## src/rtl/product_mem_pkg.sv

```systemverilog
// Shared definitions for the product memory and the multiplier side that fills it.
// The FSM state type and default geometry live here so both sides agree.
package product_mem_pkg;

    localparam int DEF_LOGDEPTH = 6;
    localparam int DEF_WIDTH    = 32;

    typedef enum logic {
        INIT  = 1'b0,
        READY = 1'b1
    } mem_state_e;

endpackage

```

## src/rtl/product_mem_ram.sv

```systemverilog
// Storage array for product_mem: synchronous write, registered read, write-first bypass.
// With PRODUCT_MEM_PARITY_EN defined each word carries an even-parity bit checked on read.
module product_mem_ram
    import product_mem_pkg::*;
#(
    parameter int LOGDEPTH = DEF_LOGDEPTH,
    parameter int WIDTH    = DEF_WIDTH
) (
    input  logic                clk,
    input  logic                rst,
    input  logic                we_i,
    input  logic [LOGDEPTH-1:0] waddr_i,
    input  logic [WIDTH-1:0]    wdata_i,
    input  logic                re_i,
    input  logic [LOGDEPTH-1:0] raddr_i,
`ifdef PRODUCT_MEM_PARITY_EN
    output logic                perr_o,
`endif
    output logic [WIDTH-1:0]    rdata_o
);

    localparam int DEPTH = 1 << LOGDEPTH;
`ifdef PRODUCT_MEM_PARITY_EN
    localparam int SW = WIDTH + 1;
`else
    localparam int SW = WIDTH;
`endif

    logic [SW-1:0]    mem_q [DEPTH];
    logic [SW-1:0]    wword;
    logic [SW-1:0]    rword;
    logic             byp;
    logic [WIDTH-1:0] rdata_q;

`ifdef PRODUCT_MEM_PARITY_EN
    // Parity bit chosen so the XOR over the whole stored word is zero.
    assign wword = {^wdata_i, wdata_i};
`else
    assign wword = wdata_i;
`endif

    assign byp   = we_i && (waddr_i == raddr_i);
    assign rword = byp ? wword : mem_q[raddr_i];

    always_ff @(posedge clk) begin
        if (we_i) begin
            mem_q[waddr_i] <= wword;
        end
    end

    always_ff @(posedge clk or negedge rst) begin
        if (!rst) begin
            rdata_q <= '0;
        end else if (re_i) begin
            rdata_q <= rword[WIDTH-1:0];
        end
    end

    assign rdata_o = rdata_q;

`ifdef PRODUCT_MEM_PARITY_EN
    logic perr_q;

    // One-cycle pulse aligned with the read data.
    always_ff @(posedge clk or negedge rst) begin
        if (!rst) begin
            perr_q <= 1'b0;
        end else begin
            perr_q <= re_i && (^rword);
        end
    end

    assign perr_o = perr_q;
`endif

endmodule

```

## src/rtl/product_mem.sv

```systemverilog
// Product memory: zeroing sweep after reset, then single-port-style write/read with a
// per-entry valid bitmap, fill counter and sticky unwritten-read flag. Option: PRODUCT_MEM_PARITY_EN.
module product_mem
    import product_mem_pkg::*;
#(
    parameter int LOGDEPTH = DEF_LOGDEPTH,
    parameter int WIDTH    = DEF_WIDTH
) (
    input  logic                clk,
    input  logic                rst,
    input  logic                EN_writeMem,
    input  logic [LOGDEPTH-1:0] writeMem_addr,
    input  logic [WIDTH-1:0]    writeMem_val,
    input  logic                EN_readMem,
    input  logic [LOGDEPTH-1:0] readMem_addr,
    output logic [WIDTH-1:0]    readMem_val,
    output logic                rd_valid,
    output logic                mem_ready,
    input  logic                clr_valid,
    output logic [LOGDEPTH:0]   fill_count,
    output logic                block_full,
`ifdef PRODUCT_MEM_PARITY_EN
    output logic                parity_err,
`endif
    output logic                rd_unwritten_err
);

    localparam int DEPTH = 1 << LOGDEPTH;
    localparam logic [LOGDEPTH:0] FULL = (LOGDEPTH + 1)'(DEPTH);
    localparam logic [LOGDEPTH:0] ONE  = (LOGDEPTH + 1)'(1);

    mem_state_e          state_q;
    logic [LOGDEPTH-1:0] ptr_q;
    logic [DEPTH-1:0]    valid_q, valid_d;
    logic [LOGDEPTH:0]   fill_q, fill_d;
    logic                err_q, err_d;
    logic                rdv_q;

    logic                ready;
    logic                wr_en, rd_en, rd_unwr;
    logic                ram_we;
    logic [LOGDEPTH-1:0] ram_waddr;
    logic [WIDTH-1:0]    ram_wdata;

    assign ready   = (state_q == READY);
    assign wr_en   = ready && EN_writeMem;
    assign rd_en   = ready && EN_readMem;
    assign rd_unwr = rd_en && !valid_q[readMem_addr]
                     && !(wr_en && (writeMem_addr == readMem_addr));

    // During the sweep the RAM write port belongs to the init pointer.
    assign ram_we    = ready ? wr_en : 1'b1;
    assign ram_waddr = ready ? writeMem_addr : ptr_q;
    assign ram_wdata = ready ? writeMem_val : '0;

    always_comb begin
        valid_d = valid_q;
        fill_d  = fill_q;
        err_d   = err_q;
        if (clr_valid) begin
            valid_d = '0;
            fill_d  = '0;
            err_d   = 1'b0;
            if (wr_en) begin
                valid_d[writeMem_addr] = 1'b1;
                fill_d                 = ONE;
            end
        end else begin
            if (wr_en && !valid_q[writeMem_addr]) begin
                valid_d[writeMem_addr] = 1'b1;
                fill_d                 = fill_q + ONE;
            end
            if (rd_unwr) begin
                err_d = 1'b1;
            end
        end
    end

    always_ff @(posedge clk or negedge rst) begin
        if (!rst) begin
            state_q <= INIT;
            ptr_q   <= '0;
            valid_q <= '0;
            fill_q  <= '0;
            err_q   <= 1'b0;
            rdv_q   <= 1'b0;
        end else begin
            rdv_q <= rd_en;
            case (state_q)
                INIT: begin
                    ptr_q <= ptr_q + 1'b1;
                    if (&ptr_q) begin
                        state_q <= READY;
                    end
                end
                READY: begin
                    valid_q <= valid_d;
                    fill_q  <= fill_d;
                    err_q   <= err_d;
                end
                default: state_q <= INIT;
            endcase
        end
    end

    product_mem_ram #(
        .LOGDEPTH (LOGDEPTH),
        .WIDTH    (WIDTH)
    ) u_ram (
        .clk     (clk),
        .rst     (rst),
        .we_i    (ram_we),
        .waddr_i (ram_waddr),
        .wdata_i (ram_wdata),
        .re_i    (rd_en),
        .raddr_i (readMem_addr),
`ifdef PRODUCT_MEM_PARITY_EN
        .perr_o  (parity_err),
`endif
        .rdata_o (readMem_val)
    );

    assign rd_valid         = rdv_q;
    assign mem_ready        = ready;
    assign fill_count       = fill_q;
    assign block_full       = (fill_q == FULL);
    assign rd_unwritten_err = err_q;

endmodule

```

## config.mk

```make
export PLATFORM = asap7
export DESIGN_NAME = product_mem
export DESIGN_NICKNAME = d
export VERILOG_FILES = /design/src/rtl/product_mem_pkg.sv /design/src/rtl/product_mem_ram.sv /design/src/rtl/product_mem.sv
export SDC_FILE = /design/constraint.sdc
export NUM_CORES = 2
export LEC_CHECK = 0
export ABC_AREA = 1
export BUFFER_PORTS_ARGS = -buffer_cell BUFx4_ASAP7_75t_R
export CORE_ASPECT_RATIO = 0.6
export CORE_MARGIN = 3
export CORE_UTILIZATION = 40
export CORNER = BC
export DETAILED_ROUTE_END_ITERATION = 7
export PLACE_DENSITY = 0.65
export RECOVER_POWER = 50
export SYNTH_ARGS = -nofsm -noshare
export SYNTH_HDL_FRONTEND = slang
export SYNTH_HIERARCHICAL = 1
export SYNTH_MINIMUM_KEEP_SIZE = 0
export SYNTH_SLANG_ARGS = --single-unit
```

## constraint.sdc

```tcl
# times in ps, capacitances in fF
create_clock -name clk -period 650 [get_ports clk]
set_clock_uncertainty 20 [all_clocks]
set_input_delay 0 -clock clk [delete_from_list [all_inputs] [get_ports clk]]
set_output_delay 0 -clock clk [all_outputs]
set_load 10 [all_outputs]
```

==> out/metrics.csv <==
metric,value,unit
finalCritPeriodShare,90.0,%
drc,0,
ctsRootBufferMaster,BUFx16f,
route.m3.wl,19400,um
grt_overflow,0,
cts_hold_buffers,397,
initial_core_util,40.3,%
n_antenna_cell,0,
syn_inst,12500,
drv_slew,309,
synthDistinctLibCells,35,
r2r-start,mem_ready$_DFF_PN0_,
max_freq,1710,MHz
finalCriticalPeriod,585,ps
synth_flop_cell,DFFHQNx1,
postCtsSetupRepairBufs,0,
std_cell_rows,179,
hpwlAfterDp,27100,um
p_per_area,6320,nW/um^2
critPathMaxStageDelay,170,ps
netlist_area,1580,um^2
status,"complete, but fails checks",
crit_start,writeMem_addr[0],
layout-drive-gt1-share,23.4,%
critPathTopFamily,buffers and inverters,
hold_path_class,primary input to register,
clkTransAtPathRegs,18,ps
cp-start-kind,primary input,
wire_per_inst,3.39,um
dr_total_vias,112000,
clockBufferDepth,3,
r2r-end,u_ram/rdata_o[27]$_DFFE_PN0P_,
worst_slew_pin_slew,401,ps
boundaryPins,92,
synth_most_common_cell,DFFHQNx1,
clkSinkCount,2160,
grt_pass1_wl,62100,um
finalHoldViolCount,0,
yosysTopAreaCell,DFFHQNx1,
gp_congestion,0.589,
rsz0062_at_grt,no,
power.static_leakage,1050,nW
crit_top_cell,BUFx2,
crit_required,705,ps
io_buffers,91,
die_h,54.7,um
critPathMaxFanout,38,
cp_data_arrival_time,640,ps
die-area,4760,um^2
yosys-top-cells-area,"DFFHQNx1 38%, OA21x2 11%, NAND2x1 9.5%",
area_growth,3.76,%
drt_wl_total,44500,um
htreeDepth,3,
ir_drop,4.85,mV
post_cts_resized,0,
fillers,18800,
slowest_stage,INVx1,
drtPass1Iterations,4,
endpoint_kind,register,
grt_pass1_vias,91200,
clk_latency,99,ps
yosys_warnings,33,
slew_headroom,-25.2,%
final_util,41.8,%
avgSynthCellArea,0.126,um^2
setup_viol,0,
hp-start,writeMem_val[16],
max_cap_violations,6,
grtUsageTotal,10.8,%
synth_top_area_share,37.8,%
synth.top_cells.by_count,"2048 x DFFHQNx1, 1723 x NAND2x1, 1662 x OA21x2",
endpoint,fill_count[4]$_DFFE_PN0P_,
async_flop_share,5.19,%
ant_nets,0,
core,3920,um^2
dr_wl_m4,6040,um
violations,"max-capacitance violations, max-slew violations",
nNetsFinal,12400,
drt-m2-wl,18300,um
r2r_setup_slack,68,ps
r2r_cells,10,
path_cells,"BUFx2, BUFx2, BUFx2, BUFx2, INVx1, NOR2x1, OAI21x1, AOI21x1, BUFx2, OAI21x1, BUFx2, INVx1, BUFx2, NOR2x1, BUFx2, NAND2x1, OAI21x1, BUFx2, NAND2x1, BUFx2, NAND2x1, BUFx2",
drt_iter0_drc,2154,
crit_type,primary input to register,
ys_seq_elements,2160,
grt_start_max_net_pins,95,
via_per_inst,8.53,
die_width,87.1,um
seq_area_frac_synth,40.5,%
cts_tree,built,
tns,0,ps
cp_num_buf_inv,13,
cts_made_buffers,103,
cp.depth,22,
stage by stage:
stage                     setup WS [ps]  hold slack (ps)  total power [W]  area [um^2]  instances
after global routing               55.3             17.9           0.0105         1640      13100
after detailed placement            155           -0.463          0.00596         1550      12500
after global placement              163           -0.300          0.00596         1550      12500
after CTS                           136          0.00570           0.0103         1640      13100
final                              65.0             20.4           0.0104         1640      13100
after floorplan                     335            -36.9          0.00583         1580      12600
cell families after synthesis:
logic type	count (synthesis)	synth area share [%]
buffers and inverters	2001	8.25
AND/OR/NAND/NOR	3498	19.7
AO/OA/AOI/OAI	4802	31.4
XOR/XNOR	20	0.203
other	2	0.00554
flip-flops	2160	40.5
power by group:
group	total (W)	switching, W	internal (W)
clock	0.00451	0.00189	0.00262
sequential	0.00494	0.0000142	0.00492
combinational	0.000903	0.000534	0.000368
routing by layer:
metal | up-vias | track usage (%) | share of wire, %
M5 | 8 | 1.12 | 1.6
M2 | 63400 | 28.0 | 41
M6 | 2 | 0 | 0.0045
M3 | 7695 | 19.8 | 44
M4 | 432 | 3.56 | 14
M7 | - | 0 | 0.011
M1 | 40300 | - | -
layout by cell type, fill, tap and decap left out, drive strengths merged:
master and n:
OR5 1, AOI211 51, OR2 44, AND4 10
NOR2 1407, CKINVDC 8, DFFASRHQN 112, INV 892
NOR3 1, AOI21 824, OAI22 7, AO21 1558
NAND3 8, XOR2 17, DFFHQN 2048, OA21 1662
NAND2 1780, AND3 114, OR3 2, BUF 996
XNOR2 3, OA22 31, AND5 1, AOI221 6
AND2 130, OAI21 663, TIEHI 112
sequential cells by signal, summed over array words and instances, names as in the netlist:
signal,cells
u_ram/mem_q,2048
valid_q,64
u_ram/rdata_o,32
fill_count,7
ptr_q,6
mem_ready,1
rd_unwritten_err,1
rd_valid,1
worst register-to-register path, delay by kind of cell, from the launching register on:
kind | cells | stage delay (ps)
buffers and inverters | 7 | 369
flip-flops | 1 | 84
AO/OA/AOI/OAI | 2 | 50
AND/OR/NAND/NOR | 1 | 34
how the worst min path moves through the flow:
stage                     cells past startpoint                             to  slack, ps
after floorplan                               0      fill_count[0]$_DFFE_PN0P_        -37
after global placement                        1      fill_count[4]$_DFFE_PN0P_       -0.3
after detailed placement                      1      fill_count[4]$_DFFE_PN0P_       -0.5
after CTS                                    10   u_ram/mem_q[26][8]$_DFFE_PP_      0.006
after global routing                          8   u_ram/mem_q[23][0]$_DFFE_PP_         18
final                                         8  u_ram/mem_q[57][16]$_DFFE_PP_         20
cell type report:
| cell class | count | area [um^2] | area share, % |
|---|---|---|---|
| tie | 112 | 4.90 | 0.299 |
| clock inverter | 23 | 4.56 | 0.279 |
| tap | 629 | 18.3 | 1.12 |
| inverter | 877 | 38.8 | 2.37 |
| multi-input combinational | 8320 | 805 | 49.2 |
| timing repair buffer | 826 | 69.5 | 4.24 |
| clock buffer | 170 | 56.6 | 3.46 |
| sequential | 2160 | 640 | 39.1 |
Power figures use the tool's default switching activity.
